**config.mk**
```make
export PLATFORM = ihp-sg13g2
export DESIGN_NAME = alu_flat
export DESIGN_NICKNAME = d
export VERILOG_FILES = /design/src/rtl/alu_if.sv /design/src/rtl/alu.sv /design/src/flat_wrapper.sv
export SDC_FILE = /design/constraint.sdc
export NUM_CORES = 1
export LEC_CHECK = 0
export BUFFER_PORTS_ARGS = -buffer_cell sg13g2_buf_2
export CAP_MARGIN = 15
export CORE_MARGIN = 18
export CORE_UTILIZATION = 36
export CTS_CLUSTER_DIAMETER = 100
export DETAILED_ROUTE_END_ITERATION = 16
export GPL_ROUTABILITY_DRIVEN = 0
export HOLD_SLACK_MARGIN = 0.05
export SYNTH_ARGS = -nofsm -noshare
export SYNTH_HDL_FRONTEND = slang
export SYNTH_SLANG_ARGS = --single-unit
```
**constraint.sdc**
```tcl
create_clock -name clk -period 8.75 [get_ports clk]
set_clock_uncertainty 0.1 [all_clocks]
set_input_delay 1.3125 -clock clk [delete_from_list [all_inputs] [get_ports clk]]
set_output_delay 1.3125 -clock clk [all_outputs]
set_load 0.02 [all_outputs]
```
**src/rtl/alu_if.sv**
```systemverilog
// ALU operand/result bundle: op select and operands in, registered result and flags out.
interface alu_if #(
  parameter int WIDTH = 32
);
  logic [5:0]       op_code;
  logic [WIDTH-1:0] operand1;
  logic [WIDTH-1:0] operand2;
  logic [WIDTH-1:0] result;
  logic             zero;
  logic             overflow;

  modport master (
    output op_code, operand1, operand2,
    input  result, zero, overflow
  );

  modport slave (
    input  op_code, operand1, operand2,
    output result, zero, overflow
  );
endinterface

```
**src/rtl/alu.sv**
```systemverilog
// Execute-stage integer ALU: funct-style op select, registered result with zero
// and signed-overflow flags, one-cycle latency, new op every cycle.
module alu #(
  parameter int WIDTH = 32
) (
  input logic  clk,
  input logic  rst,
  alu_if.slave bus
);
  localparam int SHW = $clog2(WIDTH);

  localparam logic [5:0] OP_ADD  = 6'b100000;
  localparam logic [5:0] OP_ADDU = 6'b100001;
  localparam logic [5:0] OP_SUB  = 6'b100010;
  localparam logic [5:0] OP_SUBU = 6'b100011;
  localparam logic [5:0] OP_AND  = 6'b100100;
  localparam logic [5:0] OP_OR   = 6'b100101;
  localparam logic [5:0] OP_XOR  = 6'b100110;
  localparam logic [5:0] OP_NOR  = 6'b100111;
  localparam logic [5:0] OP_SLT  = 6'b101010;
  localparam logic [5:0] OP_SLTU = 6'b101011;
  localparam logic [5:0] OP_SLL  = 6'b000001;
  localparam logic [5:0] OP_SRL  = 6'b000010;
  localparam logic [5:0] OP_SRA  = 6'b000011;

  logic [WIDTH-1:0] result_d, result_q;
  logic             zero_d, zero_q;
  logic             overflow_d, overflow_q;

  logic [WIDTH-1:0] a, b;
  logic [WIDTH-1:0] sum, diff;
  logic [SHW-1:0]   shamt;
  logic             shift_sat;
  logic             msb_a, msb_b;

  assign a         = bus.operand1;
  assign b         = bus.operand2;
  assign sum       = a + b;
  assign diff      = a - b;
  assign shamt     = b[SHW-1:0];
  // Any set bit above the low shift field means amount >= WIDTH: saturate.
  assign shift_sat = |b[WIDTH-1:SHW];
  assign msb_a     = a[WIDTH-1];
  assign msb_b     = b[WIDTH-1];

  // Next result and flags from the current op and operands.
  always_comb begin
    result_d   = '0;
    overflow_d = 1'b0;
    unique case (bus.op_code)
      OP_ADD: begin
        result_d   = sum;
        overflow_d = (msb_a == msb_b) && (sum[WIDTH-1] != msb_a);
      end
      OP_ADDU: result_d = sum;
      OP_SUB: begin
        result_d   = diff;
        overflow_d = (msb_a != msb_b) && (diff[WIDTH-1] != msb_a);
      end
      OP_SUBU: result_d = diff;
      OP_AND:  result_d = a & b;
      OP_OR:   result_d = a | b;
      OP_XOR:  result_d = a ^ b;
      OP_NOR:  result_d = ~(a | b);
      OP_SLT:  result_d = {{(WIDTH-1){1'b0}}, ($signed(a) < $signed(b))};
      OP_SLTU: result_d = {{(WIDTH-1){1'b0}}, (a < b)};
      OP_SLL:  result_d = shift_sat ? '0 : (a << shamt);
      OP_SRL:  result_d = shift_sat ? '0 : (a >> shamt);
      OP_SRA:  result_d = shift_sat ? {WIDTH{msb_a}} : WIDTH'($signed(a) >>> shamt);
      default: begin
        result_d   = '0;
        overflow_d = 1'b0;
      end
    endcase
    zero_d = (result_d == '0);
  end

  // Output registers; synchronous reset discards the op sampled this cycle.
  always_ff @(posedge clk) begin
    if (rst) begin
      result_q   <= '0;
      zero_q     <= 1'b1;
      overflow_q <= 1'b0;
    end else begin
      result_q   <= result_d;
      zero_q     <= zero_d;
      overflow_q <= overflow_d;
    end
  end

  assign bus.result   = result_q;
  assign bus.zero     = zero_q;
  assign bus.overflow = overflow_q;
endmodule

```
**src/flat_wrapper.sv**
```systemverilog
// flat-port wrapper written by rule: the top's interface ports become plain ports
module alu_flat 
#(
  parameter int WIDTH = 32
)
  (clk, rst, bus_op_code, bus_operand1, bus_operand2, bus_result, bus_zero, bus_overflow);
  alu_if #(.WIDTH(WIDTH)) bus_i ();
  input logic clk;
  input logic rst;
  input wire logic [$bits(bus_i.op_code)-1:0] bus_op_code;
  input wire logic [$bits(bus_i.operand1)-1:0] bus_operand1;
  input wire logic [$bits(bus_i.operand2)-1:0] bus_operand2;
  output wire logic [$bits(bus_i.result)-1:0] bus_result;
  output wire logic [$bits(bus_i.zero)-1:0] bus_zero;
  output wire logic [$bits(bus_i.overflow)-1:0] bus_overflow;
  assign bus_i.op_code = bus_op_code;
  assign bus_i.operand1 = bus_operand1;
  assign bus_i.operand2 = bus_operand2;
  assign bus_result = bus_i.result;
  assign bus_zero = bus_i.zero;
  assign bus_overflow = bus_i.overflow;
  alu #(.WIDTH(WIDTH)) u_core (.clk(clk), .rst(rst), .bus(bus_i));
endmodule
```
**ihp-sg13g2_excerpts/config.mk**
```make
# Some lines of ihp-sg13g2/config.mk
# The design's config.mk overrides what is set with ?=.
export DONT_USE_CELLS += \
sg13g2_lgcp_1 \
sg13g2_sighold \
sg13g2_slgcp_1 \
sg13g2_dfrbp_2
export CORE_MARGIN ?= 17.5
export PLACE_DENSITY ?= 0.65
export MIN_ROUTING_LAYER    ?= Metal2
export MAX_ROUTING_LAYER    ?= Metal5
```
**ihp-sg13g2_excerpts/tech.lef**
```lef
# Some lines of ihp-sg13g2/lef/sg13g2_tech.lef
LAYER Metal2
  TYPE ROUTING ;
  DIRECTION VERTICAL ;
  PITCH 0.48 ;
  WIDTH 0.20 ;
END Metal2
LAYER Metal3
  TYPE ROUTING ;
  DIRECTION HORIZONTAL ;
  PITCH 0.42 ;
  WIDTH 0.20 ;
END Metal3
LAYER Metal4
  TYPE ROUTING ;
  DIRECTION VERTICAL ;
  PITCH 0.48 ;
  WIDTH 0.20 ;
END Metal4
LAYER Metal5
  TYPE ROUTING ;
  DIRECTION HORIZONTAL ;
  PITCH 0.42 ;
  WIDTH 0.20 ;
END Metal5
# Some lines of ihp-sg13g2/lef/sg13g2_stdcell.lef
SITE CoreSite
  CLASS CORE ;
  SIZE 0.48 BY 3.78 ;
END CoreSite
```
**ihp-sg13g2_excerpts/setRC.tcl**
```tcl
# Some lines of ihp-sg13g2/setRC.tcl
# kohm/um and pF/um, for estimates until the routed wires are extracted.
set_layer_rc -layer Metal2 -resistance 2.53519E-03 -capacitance 1.69121E-04
set_layer_rc -layer Metal3 -resistance 1.54329E-03 -capacitance 1.82832E-04
set_layer_rc -layer Metal4 -resistance 6.31424E-04 -capacitance 1.66454E-04
set_layer_rc -layer Metal5 -resistance 6.84051E-04 -capacitance 8.57431E-05
set_wire_rc -signal -resistance 2.07259E-03 -capacitance 1.73072E-04
set_wire_rc -clock -resistance 2.48603E-03 -capacitance 1.44812E-04
```
**ihp-sg13g2_excerpts/cells.lib**
```liberty
/* Excerpt of the cell library that the flow read, with its values unchanged. Cells: for some kinds
   of gate, the type with the most instances after synthesis of the first run. Some cells of the
   worst setup path after synthesis of the first run are included. Some of that path's arcs have
   their delay table, in full. Of an arc's conditions, only those that set its delay on the path are
   kept. Other cells, attributes and tables are omitted. */
/* ihp-sg13g2/lib/sg13g2_stdcell_typ_1p20V_25C.lib */
library (sg13g2_stdcell_typ_1p20V_25C) {
  delay_model : table_lookup;
  capacitive_load_unit (1,pf);
  leakage_power_unit : "1pW";
  time_unit : "1ns";
  voltage_unit : "1V";
  input_threshold_pct_fall : 50;
  input_threshold_pct_rise : 50;
  nom_temperature : 25;
  nom_voltage : 1.2;
  output_threshold_pct_fall : 50;
  output_threshold_pct_rise : 50;
  slew_lower_threshold_pct_fall : 20;
  slew_lower_threshold_pct_rise : 20;
  slew_upper_threshold_pct_fall : 80;
  slew_upper_threshold_pct_rise : 80;
  operating_conditions (sg13g2_stdcell_typ_1p20V_25C) {
    process : 1;
    temperature : 25;
    voltage : 1.2;
  }
  lu_table_template (TIMING_DELAY_7x7ds1) {
    variable_1 : input_net_transition;
    variable_2 : total_output_net_capacitance;
  }
  cell (sg13g2_a21oi_1) {
    area : 9.072;
    cell_leakage_power : 114.477;
    pin (Y) {
      direction : "output";
      function : "!((A1*A2)+B1)";
    }
    pin (A1) {
      direction : "input";
      capacitance : 0.00301392;
    }
    pin (A2) {
      direction : "input";
      capacitance : 0.00304949;
    }
    pin (B1) {
      direction : "input";
      capacitance : 0.00287829;
    }
  }
  cell (sg13g2_a221oi_1) {
    area : 14.5152;
    pin (Y) {
      direction : "output";
      function : "!((A1*A2)+(B1*B2)+C1)";
      timing () {
        related_pin : "A2";
        timing_sense : negative_unate;
        timing_type : combinational;
        when : "(A1 * !B1 * !B2 * !C1)";
        cell_fall (TIMING_DELAY_7x7ds1) {
          index_1 ("0.0186, 0.0966, 0.174, 0.3294, 0.6408, 1.263, 2.5074");
          index_2 ("0.001, 0.0234, 0.039, 0.0648, 0.108, 0.18, 0.3");
          values ( \
            "0.0552026, 0.155315, 0.220844, 0.327872, 0.505909, 0.801355, 1.29329", \
            "0.0883934, 0.192661, 0.25844, 0.365528, 0.543579, 0.839288, 1.33081", \
            "0.112074, 0.226075, 0.293782, 0.401708, 0.579876, 0.87565, 1.36818", \
            "0.147756, 0.282244, 0.356759, 0.470356, 0.651347, 0.947513, 1.43954", \
            "0.198737, 0.371859, 0.460826, 0.589753, 0.785599, 1.09101, 1.58485", \
            "0.266986, 0.505638, 0.619567, 0.780686, 1.01003, 1.34929, 1.86871", \
            "0.356952, 0.690319, 0.850505, 1.06355, 1.35743, 1.76887, 2.35952" \
          );
        }
      }
    }
    pin (A1) {
      direction : "input";
      capacitance : 0.00296655;
    }
    pin (A2) {
      direction : "input";
      capacitance : 0.00300247;
    }
    pin (B1) {
      direction : "input";
      capacitance : 0.00292453;
    }
    pin (B2) {
      direction : "input";
      capacitance : 0.00302059;
    }
    pin (C1) {
      direction : "input";
      capacitance : 0.0028559;
    }
  }
  cell (sg13g2_buf_1) {
    area : 7.2576;
    cell_leakage_power : 110.317;
    pin (X) {
      direction : "output";
      function : "A";
    }
    pin (A) {
      direction : "input";
      capacitance : 0.00226339;
    }
  }
  cell (sg13g2_nand2_1) {
    area : 7.2576;
    cell_leakage_power : 81.2456;
    pin (Y) {
      direction : "output";
      function : "!(A*B)";
    }
    pin (A) {
      direction : "input";
      capacitance : 0.00288593;
    }
    pin (B) {
      direction : "input";
      capacitance : 0.00297812;
    }
  }
  cell (sg13g2_nor2_1) {
    area : 7.2576;
    cell_leakage_power : 82.9235;
    pin (Y) {
      direction : "output";
      function : "!(A+B)";
    }
    pin (A) {
      direction : "input";
      capacitance : 0.00304068;
    }
    pin (B) {
      direction : "input";
      capacitance : 0.00291906;
    }
  }
  cell (sg13g2_o21ai_1) {
    area : 9.072;
    cell_leakage_power : 126.64;
    pin (Y) {
      direction : "output";
      function : "!((A1+A2)*B1)";
      timing () {
        related_pin : "A2";
        timing_sense : negative_unate;
        timing_type : combinational;
        cell_rise (TIMING_DELAY_7x7ds1) {
          index_1 ("0.0186, 0.0966, 0.174, 0.3294, 0.6408, 1.263, 2.5074");
          index_2 ("0.001, 0.0234, 0.039, 0.0648, 0.108, 0.18, 0.3");
          values ( \
            "0.0584838, 0.216364, 0.323736, 0.501108, 0.797254, 1.29094, 2.11355", \
            "0.0878974, 0.251992, 0.359716, 0.537206, 0.834034, 1.32767, 2.1505", \
            "0.108542, 0.286795, 0.394957, 0.572486, 0.869307, 1.3633, 2.186", \
            "0.138326, 0.351492, 0.466028, 0.646014, 0.942668, 1.43697, 2.25916", \
            "0.182284, 0.454787, 0.590403, 0.787454, 1.09313, 1.58775, 2.4096", \
            "0.246029, 0.602823, 0.773941, 1.01491, 1.36082, 1.8818, 2.7062", \
            "0.341258, 0.812032, 1.03885, 1.34698, 1.78162, 2.39048, 3.28783" \
          );
        }
      }
    }
    pin (A1) {
      direction : "input";
      capacitance : 0.00337155;
    }
    pin (A2) {
      direction : "input";
      capacitance : 0.0033406;
    }
    pin (B1) {
      direction : "input";
      capacitance : 0.00320963;
    }
  }
  cell (sg13g2_or4_1) {
    area : 14.5152;
    pin (X) {
      direction : "output";
      function : "(A+B+C+D)";
      timing () {
        related_pin : "C";
        timing_sense : positive_unate;
        timing_type : combinational;
        cell_fall (TIMING_DELAY_7x7ds1) {
          index_1 ("0.0186, 0.0966, 0.174, 0.3294, 0.6408, 1.263, 2.5074");
          index_2 ("0.001, 0.0234, 0.039, 0.0648, 0.108, 0.18, 0.3");
          values ( \
            "0.166238, 0.252877, 0.294672, 0.356589, 0.454799, 0.615515, 0.882243", \
            "0.191865, 0.279143, 0.320768, 0.382448, 0.481033, 0.642073, 0.908289", \
            "0.213231, 0.301363, 0.343039, 0.405562, 0.50387, 0.664672, 0.931329", \
            "0.247228, 0.338341, 0.380683, 0.443769, 0.542969, 0.704174, 0.971078", \
            "0.297217, 0.393971, 0.437515, 0.501449, 0.600507, 0.762731, 1.03029", \
            "0.365647, 0.474943, 0.520786, 0.586176, 0.686071, 0.84759, 1.11574", \
            "0.463388, 0.592386, 0.643482, 0.712625, 0.816076, 0.978397, 1.24595" \
          );
        }
      }
    }
    pin (A) {
      direction : "input";
      capacitance : 0.00258785;
    }
    pin (B) {
      direction : "input";
      capacitance : 0.00249715;
    }
    pin (C) {
      direction : "input";
      capacitance : 0.00246439;
    }
    pin (D) {
      direction : "input";
      capacitance : 0.00238229;
    }
  }
}
```
# The excerpt's cells in the synthesized netlist of the first run

Cells by type:

| library cell     | number | total area (µm²) |
|---|---|---|
| o21ai_1          | 224    | 2032.1 |
| nor2_1           | 164    | 1190.2 |
| nand2_1          | 163    | 1183.0 |
| a21oi_1          | 162    | 1469.7 |
| buf_1            | 158    | 1146.7 |
| a221oi_1         | 77     | 1117.7 |
| or4_1            | 14     | 203.2 |
| other types (32) | 795    | 11200.6 |
| all cells        | 1757   | 19543.2 |

# Slew, load and delay along the worst setup path after synthesis of the first run

No wires, ideal clock.

Kind: input to register
Input arrival: 1.3125 ns

Arcs:

| library cell | arc    | edges      | slew at the input (ns) | load capacitance (pF) | arc delay (ns) |
|---|---|---|---|---|---|
| buf_8        | A->X   | rise->rise | 0.0000                 | 0.0142                | 0.0520 |
| nor2b_1      | B_N->Y | rise->rise | 0.0198                 | 0.0039                | 0.0892 |
| buf_4        | A->X   | rise->rise | 0.0522                 | 0.0192                | 0.1038 |
| a221oi_1     | B2->Y  | rise->fall | 0.0376                 | 0.0054                | 0.0764 |
| or4_1        | C->X   | fall->fall | 0.0810                 | 0.0084                | 0.2156 |
| buf_8        | A->X   | fall->fall | 0.0594                 | 0.0201                | 0.0893 |
| a22oi_1      | B1->Y  | fall->rise | 0.0245                 | 0.0039                | 0.0763 |
| buf_4        | A->X   | rise->rise | 0.0733                 | 0.0236                | 0.1188 |
| a21oi_2      | A1->Y  | rise->fall | 0.0425                 | 0.0181                | 0.0827 |
| a221oi_1     | A1->Y  | fall->rise | 0.0742                 | 0.0039                | 0.1528 |
| buf_4        | A->X   | rise->rise | 0.1188                 | 0.0181                | 0.1353 |
| a221oi_1     | A2->Y  | rise->fall | 0.0395                 | 0.0025                | 0.0707 |
| or4_1        | B->X   | fall->fall | 0.0740                 | 0.0026                | 0.2063 |
| buf_2        | A->X   | fall->fall | 0.0408                 | 0.0085                | 0.0816 |
| nand3_1      | A->Y   | fall->rise | 0.0274                 | 0.0039                | 0.0367 |
| buf_4        | A->X   | rise->rise | 0.0492                 | 0.0242                | 0.1063 |
| xor2_1       | A->X   | rise->fall | 0.0422                 | 0.0029                | 0.0614 |
| a221oi_1     | B1->Y  | fall->rise | 0.0522                 | 0.0055                | 0.1478 |
| and4_1       | B->X   | rise->rise | 0.1405                 | 0.0031                | 0.1784 |
| nand4_1      | D->Y   | rise->fall | 0.0410                 | 0.0032                | 0.1076 |
| o21ai_1      | A2->Y  | fall->rise | 0.0837                 | 0.0014                | 0.0860 |

Data arrival time: 3.5872 ns
Required time: 8.5210 ns
Path slack: 4.9338 ns

==> flow_summary_export.csv, run 1 <==
group,metric,value,unit
critical_path,end_kind,"flip-flop",
synthesis,ys_seq_area_share,8.523,%
timing,relSlewSlack,70.68,%
critical_path,arrival,4670,ps
final_layout,layout-drive-gt1-share,6.950,%
critical_path,slowest_delay,250,ps
critical_path,crit_family,"buffers and inverters",
critical_path,cp_cell_sequence,"buf_2 -> buf_1 -> buf_1 -> buf_1 -> buf_1 -> buf_1 -> buf_1 -> buf_1 -> nor3_1 -> mux2_1 -> o21ai_1 -> and2_1 -> nor3_1 -> nor4_1 -> o21ai_1 -> nor4_1 -> nand4_1 -> or4_1 -> nor4_1 -> nand4_1 -> o21ai_1",
grt,gr-usage-all-layers,10.92,%
grt,grt_first_pass_wirelength,93150,µm
floorplan,coreArea,0.05357,mm²
floorplan,nWellTaps,0,
power,peakVddDrop,392.2,µV
detailed_routing,drc,0,
clocking,postCtsSetupBuffers,0,
final_layout,num-nets-final,1924,
synthesis,synthFlopType,"dfrbpq_1",
critical_path,cp_num_buf_inv,8,
timing,worst_pin_slew,735.2,ps
synthesis,yosysTopAreaCell,"o21ai_1",
run_status,status,"completed",
detailed_routing,post_drt_wl_per_cell,33.60,µm
critical_path,crit_path_top_delay_cell,"buf_1",
timing,hold_ws,1228,ps
grt,grt_max_degree,9,
clocking,cts_buffers,9,
job,cap_violations,0,
clocking,cts_tree,"built",
final_layout,syn_to_final_growth,3.463,%
synthesis,synth_top_area_share,10.40,%
clocking,cts_sinks,34,
min_path,hold_class,"input pin to flip-flop",
detailed_routing,vias,13910,
timing,finalCriticalPeriod,4733,ps
synthesis,syn_area,0.01954,mm²
floorplan,die_area,0.07236,mm²
final_layout,antenna_cells,0,
detailed_routing,first_pass_iters,5,
place,numPortBuffers,105,
synthesis,ys.warnings.count,1,
critical_path,cp_data_required_time,8690,ps
critical_path,crit_type,"input pin to flip-flop",
timing,finalSetupViolCount,0,
critical_path,start_kind,"input pin",
floorplan,start_util,36.49,%
critical_path,cp_common_cell,"buf_1",
synthesis,synth_common_cells,"o21ai_1, nor2_1, nand2_1, a21oi_1, buf_1",
timing,setup_tns,0,ps
timing,post-route-period-util,54.09,%
synthesis,synthesis.instances,1757,
synthesis,ys_types,39,
timing,drv_fanout,0,
power,powerDensity,36.00,mW/mm²
clocking,root_buffer,"buf_8",
detailed_routing,vias_per_cell,7.496,
synthesis,synth_top_cells_by_area,"o21ai_1, mux2_1, dfrbpq_1",
clocking,clkTransAtPathRegs,20,ps
clocking,hold_buffers,0,
detailed_routing,ant_nets,0,
floorplan,fp.dieH,269.0,µm
clocking,clock_path_buffers,2,
power,power.leakage,2138,nW
floorplan,rows,61,
floorplan,ios,106,
clocking,cts_resized,0,
clocking,htreeDepth,3,
synthesis,synth.most_common_cell,"o21ai_1",
grt,antenna_found_initial,0,
timing,rsz0062_at_grt,"no",
detailed_routing,drt_first_iter_violations,1710,
timing,fmax,0.2113,GHz
critical_path,critPathMaxFanout,8,
synthesis,synth.avg_cell_area,11.12,µm²
final_layout,fill_cells,3638,
grt,grt_pass1_vias,13020,
detailed_routing,wl,62360,µm
floorplan,dieWidth,269.0,µm
synthesis,ys_ff_latch,34,
timing,hold_viol,0,
grt,grt_overflow,0,
timing,maxSlewViolCount,0,
place,dpl.hpwl,52950,µm
## where the power goes
part / internal [mW] / total (mW) / switching, mW
registers: 0.217 / 0.218 / 0.000830
logic: 0.147 / 0.390 / 0.243
clock network: 0.0773 / 0.120 / 0.0406
## per-stage QoR
step	instance area (µm²)	power [mW]	cells	util (%)	setup slack [ps]
detailed placement	19980	0.5975	1841	37.29	3942
floorplan	19780	0.5082	1790	-	4934
finish	20220	0.7279	1856	37.75	4017
global placement	19980	0.5920	1841	37.29	4003
CTS	20220	0.7177	1856	37.75	4110
global route	20220	0.7662	1856	37.75	3792
## flip-flops by register name, summed over array words and instances, names as in the netlist
register / cells
u_core.bus.result: 32
u_core.bus.overflow: 1
u_core.bus.zero: 1
## final timing paths
path                       startpoint               endpoint  slack [ps]  cells past startpoint
worst max-delay path  bus_operand2[1]        u_core.bus.zero        4020                     21
worst min-delay path              rst  u_core.bus.result[28]        1230                      2
## layer usage
layer | up-vias | global-route usage (%) | wire length [µm]
Metal2 | 6399 | 25.44 | 26800
Metal3 | 979 | 18.21 | 28730
Metal5 | - | 0.02843 | 653
Metal4 | 86 | 0.8090 | 6171
Metal1 | 6448 | - | -
## kinds of logic (layout without fill, tap and decap cells)
kind of cell | Yosys count | after routing | share of synthesized area [%]
AND/OR/NAND/NOR | 679 | 679 | 30.31
AO/OA/AOI/OAI | 547 | 547 | 28.75
buffers and inverters | 305 | 371 | 12.64
multiplexers | 139 | 139 | 15.87
XOR/XNOR | 52 | 52 | 3.862
flip-flops | 34 | 34 | 8.523
other | 1 | 34 | 0.03714
## layout by cell type (no fill, tap or decap), drive strengths merged, types with 12 or more instances in the layout
cell and n:
xor2 20, nand3 50, nand2 164, nor3 41, a21oi 167, xnor2 32, tiehi 34, nand4 19
and3 12, nor2 167, buf 304, inv 67, mux2 110, or4 15, nand2b 48, and2 45
or2 24, dfrbpq 34, a21o 38, a221oi 77, mux4 29, a22oi 41, o21ai 224, nor4 43
nor2b 35
## cell type report
class | count | area [µm²] | share of cell area, %
tie | 34 | 246.8 | 1.220
sequential | 34 | 1666 | 8.237
inverter | 61 | 332.0 | 1.642
timing repair buffer | 295 | 2332 | 11.53
multi-input combinational | 1417 | 15400 | 76.16
clock inverter | 6 | 32.66 | 0.1615
clock buffer | 9 | 212.3 | 1.050
Note: power is estimated with default switching activity, not from simulation.
==> run 2: changes to the inputs <==
Clock period 8.75 ns to 4.3 ns, I/O delays scaled along.
==> flow_summary_export.csv, run 2 (synthesis results as in run 1) <==
group,metric,value,unit
timing,setup_tns,0,ps
critical_path,critPathMaxFanout,8,
critical_path,start_kind,"input pin",
final_layout,largest_register_ffs,32,
run_status,status,"completed",
clocking,cts_resized,0,
floorplan,rows,61,
clocking,postCtsSetupBuffers,0,
power,p_total,1.484,mW
grt,antenna_found_initial,0,
final_layout,final_common_cell,"o21ai_1",
critical_path,cp_common_cell,"buf_1",
clocking,htreeDepth,3,
critical_path,cp_data_required_time,4240,ps
critical_path,cp_cell_sequence,"buf_2 -> buf_1 -> buf_1 -> buf_1 -> buf_1 -> mux4_1 -> mux2_1 -> mux2_1 -> a221oi_1 -> nor3_1 -> nor3_1 -> and3_1 -> and2_1 -> nand4_1 -> or4_1 -> nor4_1 -> nand4_1 -> o21ai_1",
timing,fmax,0.2566,GHz
final_layout,syn_to_final_growth,3.853,%
place,dpl.hpwl,52560,µm
detailed_routing,post_drt_wl_per_cell,33.39,µm
power,peakVddDrop,874.0,µV
grt,grt_pass1_vias,13000,
critical_path,crit_path_top_delay_cell,"mux4_1",
min_path,hold_class,"input pin to flip-flop",
timing,rsz0062_at_grt,"no",
timing,finalSetupViolCount,0,
detailed_routing,first_pass_iters,7,
timing,hold_viol,0,
floorplan,dieWidth,269.0,µm
critical_path,cp_num_buf_inv,5,
timing,maxSlewViolCount,0,
clocking,hold_buffers,0,
timing,post-route-period-util,90.63,%
floorplan,fp.dieH,269.0,µm
critical_path,arrival,3830,ps
detailed_routing,drc,0,
final_layout,layout_common_cells,"o21ai_1, buf_1, nor2_1",
clocking,root_buffer,"buf_8",
grt,grt_max_degree,9,
power,power.leakage,2128,nW
detailed_routing,vias,13870,
final_layout,num-nets-final,1933,
timing,worst_pin_slew,768.3,ps
timing,relSlewSlack,69.36,%
critical_path,crit_family,"simple AND/OR/NAND/NOR gates",
detailed_routing,vias_per_cell,7.434,
job,cap_violations,0,
clocking,cts_tree,"built",
detailed_routing,drt_first_iter_violations,1538,
critical_path,slowest_delay,330,ps
clocking,clock_path_buffers,2,
detailed_routing,wl,62270,µm
critical_path,end_kind,"flip-flop",
place,numPortBuffers,105,
detailed_routing,ant_nets,0,
detailed_routing,metal4_length,6113,µm
final_layout,layout-drive-gt1-share,7.239,%
critical_path,crit_type,"input pin to flip-flop",
clocking,clkTransAtPathRegs,30,ps
grt,grt_first_pass_wirelength,92340,µm
floorplan,die_area,0.07236,mm²
floorplan,nWellTaps,0,
floorplan,coreArea,0.05357,mm²
timing,finalCriticalPeriod,3897,ps
detailed_routing,wl_metal3,28910,µm
detailed_routing,top_layer_used,"Metal5",
floorplan,ios,106,
clocking,cts_sinks,34,
clocking,cts_buffers,9,
grt,grt_overflow,0,
detailed_routing,wl_metal2,26380,µm
floorplan,start_util,36.49,%
power,powerDensity,73.09,mW/mm²
timing,drv_fanout,0,
grt,gr-usage-all-layers,10.91,%
final_layout,antenna_cells,0,
==> run 2: cell types whose count changed in the layout (fill, tap and decap cells not counted), sizes merged <==
cell / previous run / this run
buf: 304 / 313
==> run 2: worst paths after layout <==
check                       start                     to  slack [ps]  cells past startpoint
setup / recovery  bus_operand2[0]        u_core.bus.zero         400                     18
hold / removal                rst  u_core.bus.result[21]         640                      3
==> run 2: per-layer routing <==
metal | up-vias | GRT usage (%)
Metal5 | - | 0.1706
Metal4 | 88 | 0.8804
Metal3 | 903 | 18.12
Metal2 | 6410 | 25.25
Metal1 | 6464 | -
==> run 2: final cells by class <==
type / instances / area, µm²
timing repair buffer: 304 / 2408
tie: 34 / 246.8
clock inverter: 6 / 32.66
clock buffer: 9 / 212.3
sequential: 34 / 1666
multi-input combinational: 1417 / 15400
inverter: 61 / 332.0
fill: 3674 / 33270
==> run 2: metrics by stage <==
step | utilization [%] | instance area, µm² | setup slack, ps | hold slack, ps | std cells
6_report | 37.89 | 20300 | 403.1 | 641.0 | 1865
5_1_grt | 37.89 | 20300 | 224.6 | 652.5 | 1865
4_1_cts | 37.89 | 20300 | 527.4 | 631.5 | 1865
3_5_place_dp | 37.43 | 20050 | 343.9 | 787.9 | 1850
3_3_place_gp | 37.43 | 20050 | 249.2 | 786.9 | 1850
2_1_floorplan | - | 19780 | 1151 | 736.8 | 1790
==> run 2: power by group <==
group,total [mW],switching [mW],internal (mW)
combinational,0.796,0.493,0.302
sequential,0.443,0.00153,0.441
clock,0.245,0.0857,0.157
total,1.48,0.580,0.901
==> run 3: changes to the inputs <==
Clock period 4.3 ns to 4.61 ns, I/O delays scaled along.
==> flow_summary_export.csv, run 3 (synthesis results as in run 1) <==
group,metric,value,unit
run_status,status,"completed",
timing,fmax,0.2503,GHz
critical_path,crit_type,"input pin to flip-flop",
power,powerDensity,68.24,mW/mm²
critical_path,cp_common_cell,"buf_1",
floorplan,coreArea,0.05357,mm²
timing,finalSetupViolCount,0,
clocking,clock_path_buffers,2,
final_layout,fill_cells,3657,
critical_path,cp_data_required_time,4550,ps
timing,hold_viol,0,
critical_path,cp_num_buf_inv,5,
clocking,cts_sinks,34,
critical_path,crit_family,"simple AND/OR/NAND/NOR gates",
floorplan,die_area,0.07236,mm²
critical_path,slowest_delay,470,ps
detailed_routing,post_drt_wl_per_cell,33.63,µm
detailed_routing,drt_first_iter_violations,1601,
grt,gr-usage-all-layers,10.98,%
floorplan,fp.dieH,269.0,µm
clocking,clkTransAtPathRegs,30,ps
min_path,min_from,"rst",
place,dpl.hpwl,52920,µm
power,cell_internal_pwr,0.8388,mW
grt,grt_pass1_vias,13010,
job,cap_violations,0,
timing,post-route-period-util,86.66,%
final_layout,largest_register_ffs,32,
final_layout,layout_common_cells,"o21ai_1, buf_1, nor2_1",
detailed_routing,ant_nets,0,
final_layout,syn_to_final_growth,3.685,%
critical_path,start_kind,"input pin",
timing,finalCriticalPeriod,3995,ps
power,pwr-share-seq,29.9,%
final_layout,fin_cells,1862,
clocking,htreeDepth,3,
min_path,hold_class,"input pin to flip-flop",
power,peakVddDrop,1742,µV
power,p_total,1.383,mW
floorplan,ios,106,
critical_path,end_kind,"flip-flop",
timing,rsz0062_at_grt,"no",
detailed_routing,wl,62620,µm
final_layout,final_common_cell,"o21ai_1",
clocking,postCtsSetupBuffers,0,
grt,grt_first_pass_wirelength,92770,µm
final_layout,ff_latch_area,0.001666,mm²
timing,maxSlewViolCount,0,
clocking,cts_tree,"built",
power,p_sw_share,39.18,%
floorplan,dieWidth,269.0,µm
clocking,cts_resized,0,
power,pwr-share-clk,16.5,%
timing,hold_ws,614.2,ps
clocking,root_buffer,"buf_8",
grt,antenna_found_initial,0,
floorplan,start_util,36.49,%
detailed_routing,vias,13860,
timing,drv_fanout,0,
critical_path,crit_path_top_delay_cell,"nor4_1",
detailed_routing,first_pass_iters,5,
power,power.leakage,2136,nW
detailed_routing,drc,0,
timing,worst_pin_slew,806.4,ps
power,switchingPower,0.5418,mW
final_layout,num-nets-final,1930,
grt,grt_overflow,0,
timing,setup_tns,0,ps
critical_path,arrival,3930,ps
critical_path,critPathMaxFanout,8,
clocking,hold_buffers,0,
clocking,cts_buffers,9,
place,numPortBuffers,105,
final_layout,fin_area,0.02027,mm²
grt,grt_max_degree,9,
floorplan,rows,61,
place,dp_cells,1847,
critical_path,worstSetupStartpoint,"bus_operand2[0]",
power,share_comb_of_total_power,53.6,%
final_layout,antenna_cells,0,
final_layout,layout-drive-gt1-share,6.928,%
detailed_routing,vias_per_cell,7.443,
final_layout,multi_input_area,0.01540,mm²
floorplan,nWellTaps,0,
place,place_area,0.02002,mm²
timing,relSlewSlack,67.84,%
critical_path,cp_cell_sequence,"buf_2 -> buf_1 -> buf_1 -> buf_1 -> buf_1 -> mux2_1 -> mux2_1 -> mux2_1 -> o21ai_1 -> a21oi_1 -> o21ai_1 -> nand2_1 -> nor4_1 -> nand4_1 -> nor4_1 -> nand4_1 -> o21ai_1",
-- run 3: layout make-up --
cell class | count | share of cell area [%]
multi-input cells | 1417 | 76.00
clock inverters | 6 | 0.1612
clock buffers | 9 | 1.048
repair buffers | 301 | 11.72
tie cells | 34 | 1.218
inverters | 61 | 1.638
flip-flops and latches | 34 | 8.219
-- run 3: path summary, 6_finish.rpt --
path	endpoint	slack, ps	cells past startpoint
max	u_core.bus.zero	610	17
min	u_core.bus.result[30]	610	2
-- run 3: layer usage --
metal	part of all wire (%)	global-route usage, %	wire (µm)	vias up
Metal1	-	-	-	6453
Metal2	43	25.19	27160	6532
Metal3	47	18.19	29200	834
Metal4	9.3	1.154	5799	39
Metal5	0.75	0.1658	468	-
-- run 3: per-stage QoR --
step	setup WS (ps)	util, %
floorplan	1415	-
global placement	489.4	37.37
detailed placement	514.2	37.37
CTS	688.3	37.83
global route	461.5	37.83
finish	614.9	37.83
-- run 3: power by group through the flow --
stage | Clock, mW | Sequential [mW] | Combinational [mW]
floorplan | 0 | 0.422 | 0.543
global placement | 0 | 0.416 | 0.709
detailed placement | 0 | 0.416 | 0.717
CTS | 0.232 | 0.413 | 0.719
global route | 0.244 | 0.413 | 0.798
finish | 0.228 | 0.413 | 0.741
